==> src/rtl/serial_pkg.sv <==
// serial_tx shared types: FSM states, data width, bit-period helper.
// UART_TX_PARITY_EN adds the PARITY state (even parity bit).
package serial_pkg;

  localparam int DATA_W = 8;

`ifdef UART_TX_PARITY_EN
  typedef enum logic [2:0] {
    IDLE, START, DATA, PARITY, STOP
  } state_t;
`else
  typedef enum logic [2:0] {
    IDLE, START, DATA, STOP
  } state_t;
`endif

  // clk cycles per bit, rounded to nearest
  function automatic int calc_div(
    input int clkrate,
    input int baudrate
  );
    return (clkrate + baudrate / 2) / baudrate;
  endfunction

endpackage

==> src/rtl/serial_tx_if.sv <==
// Byte valid/ready link into serial_tx.
// master: tx_data, tx_valid out, tx_ready in; slave: reverse.
interface serial_tx_if;
  import serial_pkg::*;

  logic [DATA_W-1:0] tx_data;
  logic              tx_valid;
  logic              tx_ready;

  modport master (
    output tx_data,
    output tx_valid,
    input  tx_ready
  );

  modport slave (
    input  tx_data,
    input  tx_valid,
    output tx_ready
  );

endinterface

==> src/rtl/tx_fifo.sv <==
// Synchronous FIFO, registered storage, DEPTH a power of 2.
// Ports: clk, rst, push/din, pop/dout, full, empty.
module tx_fifo #(
  parameter int WIDTH = 8,
  parameter int DEPTH = 4
) (
  input  logic             clk,
  input  logic             rst,
  input  logic             push,
  input  logic [WIDTH-1:0] din,
  input  logic             pop,
  output logic [WIDTH-1:0] dout,
  output logic             full,
  output logic             empty
);

  localparam int AW = $clog2(DEPTH);
  localparam logic [AW:0] FULL_CNT = (AW + 1)'(DEPTH);

  logic [WIDTH-1:0] mem [DEPTH];
  logic [AW-1:0]    wr_ptr;
  logic [AW-1:0]    rd_ptr;
  logic [AW:0]      count;

  assign dout  = mem[rd_ptr];
  assign full  = (count == FULL_CNT);
  assign empty = (count == '0);

  always_ff @(posedge clk) begin
    if (push) begin
      mem[wr_ptr] <= din;
    end
  end

  always_ff @(posedge clk) begin
    if (rst) begin
      wr_ptr <= '0;
      rd_ptr <= '0;
      count  <= '0;
    end else begin
      if (push) begin
        wr_ptr <= wr_ptr + 1'b1;
      end
      if (pop) begin
        rd_ptr <= rd_ptr + 1'b1;
      end
      if (push && !pop) begin
        count <= count + 1'b1;
      end else if (pop && !push) begin
        count <= count - 1'b1;
      end
    end
  end

endmodule

==> src/rtl/serial_tx.sv <==
// UART transmitter: byte FIFO feeding an 8N1/8N2 framer on sdo.
// Ports: clk, rst, tx (serial_tx_if.slave), sdo, busy. UART_TX_PARITY_EN: 8E1/8E2.
module serial_tx
  import serial_pkg::*;
#(
  parameter int CLKRATE    = 3_579_545,
  parameter int BAUDRATE   = 9600,
  parameter int FIFO_DEPTH = 4,
  parameter int STOP_BITS  = 1
) (
  input  logic        clk,
  input  logic        rst,
  serial_tx_if.slave  tx,
  output logic        sdo,
  output logic        busy
);

  localparam int DIV      = calc_div(CLKRATE, BAUDRATE);
  localparam int STOP_LEN = STOP_BITS * DIV;
  localparam int CW       = $clog2(STOP_LEN);
  localparam logic [CW-1:0] BIT_LOAD  = CW'(DIV - 1);
  localparam logic [CW-1:0] STOP_LOAD = CW'(STOP_LEN - 1);

  state_t            state_q, state_d;
  logic [CW-1:0]     cnt_q, cnt_d;
  logic [2:0]        idx_q, idx_d;
  logic [DATA_W-1:0] shreg_q, shreg_d;
  logic              sdo_q, sdo_d;
  logic              rdy_q;
  logic              push, pop, start_frame;
  logic              full, empty, tick;
  logic [DATA_W-1:0] fifo_dout;
`ifdef UART_TX_PARITY_EN
  logic              par_q, par_d;
`endif

  assign tx.tx_ready = rdy_q && !full;
  assign push = tx.tx_valid && tx.tx_ready;
  assign sdo  = sdo_q;
  assign busy = (state_q != IDLE) || !empty;
  assign tick = (cnt_q == '0);

  tx_fifo #(
    .WIDTH (DATA_W),
    .DEPTH (FIFO_DEPTH)
  ) u_fifo (
    .clk   (clk),
    .rst   (rst),
    .push  (push),
    .din   (tx.tx_data),
    .pop   (pop),
    .dout  (fifo_dout),
    .full  (full),
    .empty (empty)
  );

  always_comb begin
    state_d     = state_q;
    cnt_d       = tick ? cnt_q : cnt_q - 1'b1;
    idx_d       = idx_q;
    shreg_d     = shreg_q;
    sdo_d       = sdo_q;
    pop         = 1'b0;
    start_frame = 1'b0;
`ifdef UART_TX_PARITY_EN
    par_d       = par_q;
`endif
    unique case (state_q)
      IDLE: begin
        sdo_d = 1'b1;
        start_frame = !empty;
      end
      START: begin
        if (tick) begin
          state_d = DATA;
          idx_d   = '0;
          sdo_d   = shreg_q[0];
          shreg_d = shreg_q >> 1;
          cnt_d   = BIT_LOAD;
        end
      end
      DATA: begin
        if (tick && idx_q == 3'd7) begin
`ifdef UART_TX_PARITY_EN
          state_d = PARITY;
          sdo_d   = par_q;
          cnt_d   = BIT_LOAD;
`else
          state_d = STOP;
          sdo_d   = 1'b1;
          cnt_d   = STOP_LOAD;
`endif
        end else if (tick) begin
          idx_d   = idx_q + 1'b1;
          sdo_d   = shreg_q[0];
          shreg_d = shreg_q >> 1;
          cnt_d   = BIT_LOAD;
        end
      end
`ifdef UART_TX_PARITY_EN
      PARITY: begin
        if (tick) begin
          state_d = STOP;
          sdo_d   = 1'b1;
          cnt_d   = STOP_LOAD;
        end
      end
`endif
      STOP: begin
        // back-to-back frames: no idle gap
        if (tick) begin
          start_frame = !empty;
          state_d     = IDLE;
        end
      end
      default: begin
        state_d = IDLE;
        sdo_d   = 1'b1;
      end
    endcase
    if (start_frame) begin
      pop     = 1'b1;
      state_d = START;
      shreg_d = fifo_dout;
      sdo_d   = 1'b0;
      cnt_d   = BIT_LOAD;
`ifdef UART_TX_PARITY_EN
      par_d   = ^fifo_dout;
`endif
    end
  end

  always_ff @(posedge clk) begin
    if (rst) begin
      state_q <= IDLE;
      cnt_q   <= '0;
      idx_q   <= '0;
      shreg_q <= '0;
      sdo_q   <= 1'b1;
      rdy_q   <= 1'b0;
`ifdef UART_TX_PARITY_EN
      par_q   <= 1'b0;
`endif
    end else begin
      state_q <= state_d;
      cnt_q   <= cnt_d;
      idx_q   <= idx_d;
      shreg_q <= shreg_d;
      sdo_q   <= sdo_d;
      rdy_q   <= 1'b1;
`ifdef UART_TX_PARITY_EN
      par_q   <= par_d;
`endif
    end
  end

endmodule

==> src/flat_wrapper.sv <==
// flat-port wrapper written by rule: the top's interface ports become plain ports
module serial_tx_flat import serial_pkg::*;
#(
  parameter int CLKRATE    = 3_579_545,
  parameter int BAUDRATE   = 9600,
  parameter int FIFO_DEPTH = 4,
  parameter int STOP_BITS  = 1
)
  (clk, rst, sdo, busy, tx_tx_data, tx_tx_valid, tx_tx_ready);
  serial_tx_if tx_i ();
  input  logic clk;
  input  logic rst;
  output logic sdo;
  output logic busy;
  input wire logic [$bits(tx_i.tx_data)-1:0] tx_tx_data;
  input wire logic [$bits(tx_i.tx_valid)-1:0] tx_tx_valid;
  output wire logic [$bits(tx_i.tx_ready)-1:0] tx_tx_ready;
  assign tx_i.tx_data = tx_tx_data;
  assign tx_i.tx_valid = tx_tx_valid;
  assign tx_tx_ready = tx_i.tx_ready;
  serial_tx #(.CLKRATE(CLKRATE), .BAUDRATE(BAUDRATE), .FIFO_DEPTH(FIFO_DEPTH), .STOP_BITS(STOP_BITS)) u_core (.clk(clk), .rst(rst), .tx(tx_i), .sdo(sdo), .busy(busy));
endmodule
==> config.mk <==
export PLATFORM = asap7
export DESIGN_NAME = serial_tx_flat
export DESIGN_NICKNAME = d
export VERILOG_FILES = /design/src/rtl/serial_pkg.sv /design/src/rtl/serial_tx_if.sv /design/src/rtl/tx_fifo.sv /design/src/rtl/serial_tx.sv /design/src/flat_wrapper.sv
export SDC_FILE = /design/constraint.sdc
export NUM_CORES = 1
export LEC_CHECK = 0
export BUFFER_PORTS_ARGS = -buffer_cell BUFx2_ASAP7_75t_R
export CAP_MARGIN = 20
export CORE_UTILIZATION = 55
export CORNER = BC
export CTS_BUF_LIST = BUFx16f_ASAP7_75t_R
export DETAILED_ROUTE_END_ITERATION = 10
export HOLD_SLACK_MARGIN = 5.0
export PLACE_DENSITY_LB_ADDON = 0.25
export SYNTH_ARGS = -nofsm -noshare
export SYNTH_HDL_FRONTEND = slang
export SYNTH_HIERARCHICAL = 1
export SYNTH_MINIMUM_KEEP_SIZE = 0
export SYNTH_SLANG_ARGS = --single-unit
==> constraint.sdc <==
# times in ps, capacitances in fF
create_clock -name clk -period 210 [get_ports clk]
set_input_delay 31.5 -clock clk [delete_from_list [all_inputs] [get_ports clk]]
set_output_delay 31.5 -clock clk [all_outputs]
set_load 5 [all_outputs]
==> metrics.md, run 1 <==
| Metric | Value |
|---|---|
| Unrepaired setup endpoints after global routing | `no` |
| Worst Setup Start Kind | `flip-flop` |
| Post-Syn Area | `47.3 um^2` |
| Die Area | `127 um^2` |
| DR pass1 iterations | `6` |
| CTS buffer count | `9` |
| Switching pwr | `931 uW` |
| Clock network fraction of total power | `26.5%` |
| Status | `completed` |
| WP buf/inv | `2` |
| CP max stage delay | `49 ps` |
| Endpoints failing setup | `0` |
| Worst setup slack after layout | `8.82 ps` |
| Global route overflow | `0` |
| Gr usage total | `7.77%` |
| Placer Congestion | `0.517` |
| CTS root buffer | `BUFx16f` |
| I/O pins | `14` |
| Seq pwr share | `33.2%` |
| Crit Path Max Fanout | `19` |
| CP max stage cell | `DFFHQNx2` |
| M2 WL | `320 um` |
| Vias/cell | `6.53` |
| VDD IR max | `12.1 mV` |
| Drt drc | `0` |
| Clock input transition at the sequential cells of the worst setup and hold paths | `9 ps` |
| Reg2Reg Setup Slack | `9 ps` |
| FF+latch area | `19.0 um^2` |
| Area Overhead vs Synth | `13.0%` |
| Clock network latency to the later pin of the worst-skew pair | `37 ps` |
| Largest family of logic cells by synthesized area | `compound AO/OA/AOI/OAI gates` |
| Arrival @ worst endpoint | `224 ps` |
| Clk_skew | `3.25 ps` |
| Pleak | `34.0 nW` |
| Largest delay share family, worst path | `compound AO/OA/AOI/OAI gates` |
| Final-report max-slew violation count | `0` |
| Crit path kind | `reg -> reg` |
| #FFs+latches synth | `65` |
| Reg-to-reg critical path endpoint | `u_core/shreg_q[5]` |
| Core area | `84.8 um^2` |
| Total power | `2.87 mW` |
| Port bufs | `13` |
| Avg Inst Size Synth | `0.130 um^2` |
| Most common cell after layout, fill and taps aside | `DFFHQNx1` |
| Worst Hold Class | `in -> reg` |
| R2r startpoint | `u_core/u_fifo/count[1]` |
| Adder-Cell Fraction of Synth Area | `0%` |
| Length of routed M4 wiring | `52 um` |
| Layout cell share with drive strength beyond 1 | `29.5%` |
| Diodes inserted | `0` |
| Vias in the first global route | `2902` |
| Sw Share | `32.5%` |
| Worst R2R Path Depth | `6` |
| Initial core utilization | `55.8%` |
| Largest net degree at the start of global routing | `33` |
| Slew margin rel. | `82.3%` |
| Post-DP HPWL | `491 um` |
| Cells after Synth | `363` |
| Fmax | `4970 MHz` |
| Post-synthesis cell type count | `36` |
| Initial DRC count | `61` |
| Worst slew pin tran | `56.8 ps` |
| Total Routed Length | `733 um` |
| Cts hold-fix bufs | `0` |
| CP required | `233 ps` |
| Hold wc startpoint | `rst` |
| Ys Warns | `34` |
| Internal Power | `1.94 mW` |
| First-pass GRT wire length | `1.25 mm` |
| Fill cell count | `477` |
| Multi-input logic area | `23.6 um^2` |
| XOR/XNOR Fraction of Synth Area | `2.03%` |
| Power per cell area | `53700 mW/mm^2` |
| TritonCTS Sinks | `65` |
| Site Rows | `34` |
| CTS tree | `built` |
| Most frequent cells in the layout | `64 x DFFHQNx1, 50 x AO21x1, 48 x NOR2x1` |
| Gate power share | `40.3%` |
| Clock buffer depth | `2` |
| Hold Path End | `u_core/rdy_q` |
| DR vias | `2993` |
| Max_cap viols | `0` |
| Compound-cell area share of the yosys netlist | `24.1%` |
| Die Span Y | `11.3 um` |
| Post-layout minimum cycle time | `201 ps` |
| Htree depth | `3` |
| Final layout net count | `396` |
| DR WL M3 | `343 um` |
| Final period util | `95.8%` |
| Worst Setup End Kind | `flip-flop` |
| Worst Hold Path Cells | `2` |
| Die W | `11.3 um` |
| WL/cell | `1.60 um` |
| Sequential fraction of the synthesis area | `40.1%` |
| Crit path cell chain | `AND3x1 > INVx1 > OA21x2 > BUFx3 > AO221x1 > AOI21x1` |
| Final Hold Viols | `0` |
| Syn_nets | `374` |
| Post-CTS Setup Bufs | `0` |
| Area share of and/or/nand/nor cells after synthesis | `23.9%` |
| Pre-CTS WS | `10.3 ps` |
| Final ANT Viol Nets | `0` |
repair_timing:
item                                    in CTS  in global routing
resized for setup                            0                  1
endpoints found under the setup margin       0                  1
hold endpoints to repair                     0                  0
how the worst max path moves through the flow:
stage / startpoint / end / slack, ps / cells after the start
2_1_floorplan: u_core/cnt_q[5] / u_core/u_fifo/count[2] / -14 / 9
3_3_place_gp: u_core/u_fifo/count[1] / u_core/shreg_q[4] / 14 / 6
3_5_place_dp: u_core/u_fifo/count[1] / u_core/shreg_q[3] / 10 / 6
4_1_cts: u_core/u_fifo/count[1] / u_core/shreg_q[2] / 6 / 6
5_1_grt: u_core/u_fifo/count[1] / u_core/shreg_q[2] / 3 / 6
6_report: u_core/u_fifo/count[1] / u_core/shreg_q[5] / 9 / 6
per-layer routing:
metal	up-vias	part of all wire (%)	global-route usage [%]
M4	23	7.1	2.68
M7	-	0	0
M6	0	0	0
M5	0	2.0	2.41
M1	1265	-	-
M3	108	47	14.7
M2	1597	44	18.3
cell families (layout without fill, tap and decap cells):
family	count (synthesis)	in the layout
AO/OA/AOI/OAI	108	108
buffers and inverters	62	89
AND/OR/NAND/NOR	122	122
flip-flops	65	65
XOR/XNOR	6	6
stage by stage:
stage               util (%)  std cells  TNS [ps]  hold slack [ps]  instance area, um^2
floorplan                  -        363     -26.0             35.1                 47.4
global placement        58.2        442         0             44.6                 49.3
detailed placement      58.2        442         0             45.5                 49.3
CTS                     63.1        458         0             7.93                 53.5
global route            63.1        458         0             10.5                 53.5
finish                  63.1        458         0             10.6                 53.5
synthesized netlist by cell type (all sizes together):
library cell  count  share of area (%)
OR4               3               0.65
NAND3             2               0.68
BUF              23                6.3
OA211            15                3.7
OAI22             2               0.62
DFFHQN           65                 40
NOR2             49                9.2
AND2             16                3.0
NOR3              1               0.34
XNOR2             5                1.7
OA21              9                1.9
AO21             58                 11
XOR2              1               0.34
OA31              1               0.46
OR5               1               0.25
OR2               2               0.37
OR3               7                1.3
AND4              6                1.3
OAI21             2               0.49
AND3             14                2.9
AND5              1               0.25
AO221             7                2.2
AOI211            2               0.74
OA22              1               0.31
INV              39                3.6
AOI21            11                2.7
NAND2            20                3.7
power groups by stage:
stage	registers [mW]	logic [mW]	clock network, mW
after floorplan	0.956	1.04	0
after global placement	0.960	1.15	0
after detailed placement	0.962	1.15	0
after CTS	0.952	1.16	0.765
after global routing	0.962	1.21	0.778
final	0.952	1.16	0.761
final cells by class:
type	count	share of cell area, %
Clock inverter	4	0.545
Tap cell	68	3.71
Sequential cell	65	35.5
Clock buffer	12	7.20
Multi-Input combinational cell	236	44.2
Inverter	39	3.30
Timing Repair Buffer	34	5.54
sequential cells by signal, indices dropped and copies added (netlist names), named ones only:
register / count
u_core/u_fifo/mem: 32
u_core/u_fifo/count: 3
u_core/idx_q: 3
u_core/shreg_q: 8
u_core/state_q: 2
u_core/u_fifo/rd_ptr: 2
u_core/sdo: 1
u_core/cnt_q: 9
u_core/rdy_q: 1
u_core/u_fifo/wr_ptr: 2
Power figures use the tool's default switching activity.
==> inputs of run 2 (changes only) <==
--- a/config.mk
+++ b/config.mk
@@ -11,6 +11,7 @@
 export CORNER = BC
 export CTS_BUF_LIST = BUFx16f_ASAP7_75t_R
 export DETAILED_ROUTE_END_ITERATION = 10
+export GPL_TIMING_DRIVEN = 0
 export HOLD_SLACK_MARGIN = 5.0
 export PLACE_DENSITY_LB_ADDON = 0.25
 export SYNTH_ARGS = -nofsm -noshare
==> run 2 against run 1 <==
Register-to-register slack worse by 3 ps; hold slack better by 0.19 ps; power rose by 3.3%; critical path type unchanged; critical endpoint unchanged; final area increased by 4.2%; clock power down 2.8%; global-route usage up 0.73 points.
==> metrics.md, run 2 (synthesis gave the netlist of run 1 again) <==
| Metric | Value |
|---|---|
| Site Rows | `34 (unchanged)` |
| M4 GRT Util | `2.45% (-0.23 points)` |
| Cts hold-fix bufs | `0 (unchanged)` |
| Core area | `84.8 um^2 (unchanged)` |
| Vias in the first global route | `3041 (+4.8%)` |
| GRT M3 Usage | `16.4% (+1.7 points)` |
| Reg-to-reg critical path endpoint | `u_core/shreg_q[5]` |
| CP Launch Point | `u_core/cnt_q[5]` |
| Final layout net count | `413 (+4.3%)` |
| CP required | `233 ps (about the same)` |
| Placed Cells | `444 (+0.45%)` |
| Gr usage total | `8.49% (+0.73 points)` |
| Port bufs | `13 (unchanged)` |
| Final period util | `97.5% (+1.7 points)` |
| Pre-CTS WS | `-26.1 ps (-36.4 ps)` |
| R2r startpoint | `u_core/cnt_q[5]` |
| Worst Setup Start Kind | `flip-flop` |
| Power per cell area | `53200 mW/mm^2 (-0.85%)` |
| CP max stage cell | `DFFHQNx2` |
| Htree depth | `3 (unchanged)` |
| DR pass1 iterations | `3 (-3)` |
| CTS root buffer | `BUFx16f` |
| Largest register by flop count | `u_core/u_fifo/mem` |
| Final Hold Viols | `0 (unchanged)` |
| CP max stage delay | `41 ps (-8 ps)` |
| Slew margin rel. | `81.9% (-0.34 points)` |
| Fmax | `4890 MHz (-1.7%)` |
| Layout cell share with drive strength beyond 1 | `32.7% (+3.2 points)` |
| Die Area | `127 um^2 (unchanged)` |
| M2 WL | `342 um (+6.9%)` |
| Initial DRC count | `60 (-1.6%)` |
| Largest registers | `u_core/u_fifo/mem: 32 flops, u_core/cnt_q: 9 flops, u_core/shreg_q: 8 flops` |
| Clock network latency to the later pin of the worst-skew pair | `38 ps (about the same)` |
| Reg2Reg Setup Slack | `5 ps (-3 ps)` |
| DR vias | `3177 (+6.1%)` |
| Final ANT Viol Nets | `0 (unchanged)` |
| Worst slew pin tran | `57.8 ps (+1.09 ps)` |
| Largest net degree at the start of global routing | `14 (-58%)` |
| Clock buffer depth | `2 (unchanged)` |
| Post-layout minimum cycle time | `205 ps (+3.48 ps)` |
| Vias/cell | `6.69 (+2.3%)` |
| Crit Path Max Fanout | `5 (-14)` |
| Max reg flops | `32 (unchanged)` |
| Crit path kind | `reg -> reg` |
| Initial core utilization | `55.8% (unchanged)` |
| Clock input transition at the sequential cells of the worst setup and hold paths | `9 ps (about the same)` |
| Die Span Y | `11.3 um (unchanged)` |
| Grt M2 use | `20.0% (+1.7 points)` |
| Worst Setup End Kind | `flip-flop` |
| Setup crit end | `u_core/shreg_q[5]` |
| Worst R2R Path Depth | `8 (+2)` |
| Design Area, Final | `55.7 um^2 (+4.2%)` |
| GR peak layer | `M2` |
| CTS tree | `built` |
| Length of routed M4 wiring | `61 um (+17%)` |
| Crit path cell chain | `AND4x1 > BUFx6f > AND4x1 > OA21x2 > BUFx3 > BUFx3 > NAND2x1 > AOI21x1` |
| Endpoints failing setup | `0 (unchanged)` |
| TritonCTS Sinks | `65 (unchanged)` |
| Clk_skew | `4.40 ps (+1.16 ps)` |
| First-pass GRT wire length | `1.36 mm (+8.5%)` |
| Area Overhead vs Synth | `17.8%` |
| Die W | `11.3 um (unchanged)` |
| Most frequent cells in the layout | `63 x DFFHQNx1, 50 x AO21x1, 48 x NOR2x1` |
| DR WL M3 | `391 um (+14%)` |
| WL/cell | `1.72 um (+7.3%)` |
| Final non-filler cell total | `475 (+3.7%)` |
| Diodes inserted | `0 (unchanged)` |
| Status | `completed` |
| Final-report max-slew violation count | `0 (unchanged)` |
| Post-DP HPWL | `521 um (+6.2%)` |
| CTS buffer count | `9 (unchanged)` |
| Placer Congestion | `0.522 (+1.0%)` |
| Placed cell areas | `50.3 um^2 (+2.0%)` |
| Worst setup slack after layout | `5.34 ps (-3.48 ps)` |
| Global route overflow | `0 (unchanged)` |
| Drt drc | `0 (unchanged)` |
| Max_cap viols | `0 (unchanged)` |
| Worst Hold Class | `in -> reg` |
| VDD IR max | `14.0 mV (+16%)` |
| I/O pins | `14 (unchanged)` |
| Most common cell after layout, fill and taps aside | `DFFHQNx1` |
| Arrival @ worst endpoint | `227 ps (+4 ps)` |
| Total Routed Length | `816 um (+11%)` |
| Pleak | `36.3 nW (+7.0%)` |
| Unrepaired setup endpoints after global routing | `no` |
-- run 2: worst min path at each step --
stage / endpoint / startpoint / slack (ps) / cells after the start
final: u_core/u_fifo/wr_ptr[1] / rst / 11 / 3
after detailed placement: u_core/shreg_q[7] / u_core/shreg_q[7] / 45 / 2
after global placement: u_core/shreg_q[7] / u_core/shreg_q[7] / 45 / 2
after floorplan: u_core/u_fifo/mem[0][0] / tx_tx_data[0] / 35 / 1
after CTS: u_core/u_fifo/wr_ptr[1] / rst / 10 / 3
after global routing: u_core/u_fifo/wr_ptr[1] / rst / 10 / 3
-- run 2: area by class of cell --
cell class              instances  area, um^2
repair buffers                 29        2.35
clock buffers                  11        3.53
inverters                      39        1.76
well taps                      68        1.98
fillers                       440        29.1
flip-flops and latches         65        19.0
plain buffers                  22        2.96
clock inverters                 5       0.496
multi-input cells             236        23.6
-- run 2: repair_timing --
item                       in CTS  in global routing
hold endpoints to repair        0                  0
setup endpoints to repair       5                 10
pin swaps                       0                  2
resized for setup               2                  2
setup buffers                  10                  6
-- run 2: power by group --
| group | switching (mW) | internal (mW) |
|---|---|---|
| Clock | 0.248 | 0.491 |
| Combinational | 0.600 | 0.680 |
| Sequential | 0.132 | 0.811 |
| Total | 0.981 | 1.98 |
-- run 2: routing by layer --
metal / up-vias / part of all wire (%)
M5: 0 / 2.6
M1: 1299 / -
M3: 141 / 48
M6: 0 / 0
M2: 1709 / 42
M4: 28 / 7.5
M7: - / 0
-- run 2: through the flow --
stage                     TNS (ps)  utilization, %  power [mW]  hold slack, ps
after floorplan              -26.0               -        2.00            35.1
after global placement       -64.8            59.3        2.10            45.4
after detailed placement     -71.5            59.3        2.11            45.0
after CTS                        0            65.1        2.91            9.67
after global routing             0            65.7        3.05            9.82
final                            0            65.7        2.96            10.8
-- run 2: worst max-delay path, delay by kind of cell, from the launching register on --
| kind | cells | cell delay, ps |
|---|---|---|
| AND/OR/NAND/NOR | 3 | 58 |
| flip-flops | 1 | 41 |
| AO/OA/AOI/OAI | 2 | 34 |
| buffers and inverters | 3 | 52 |
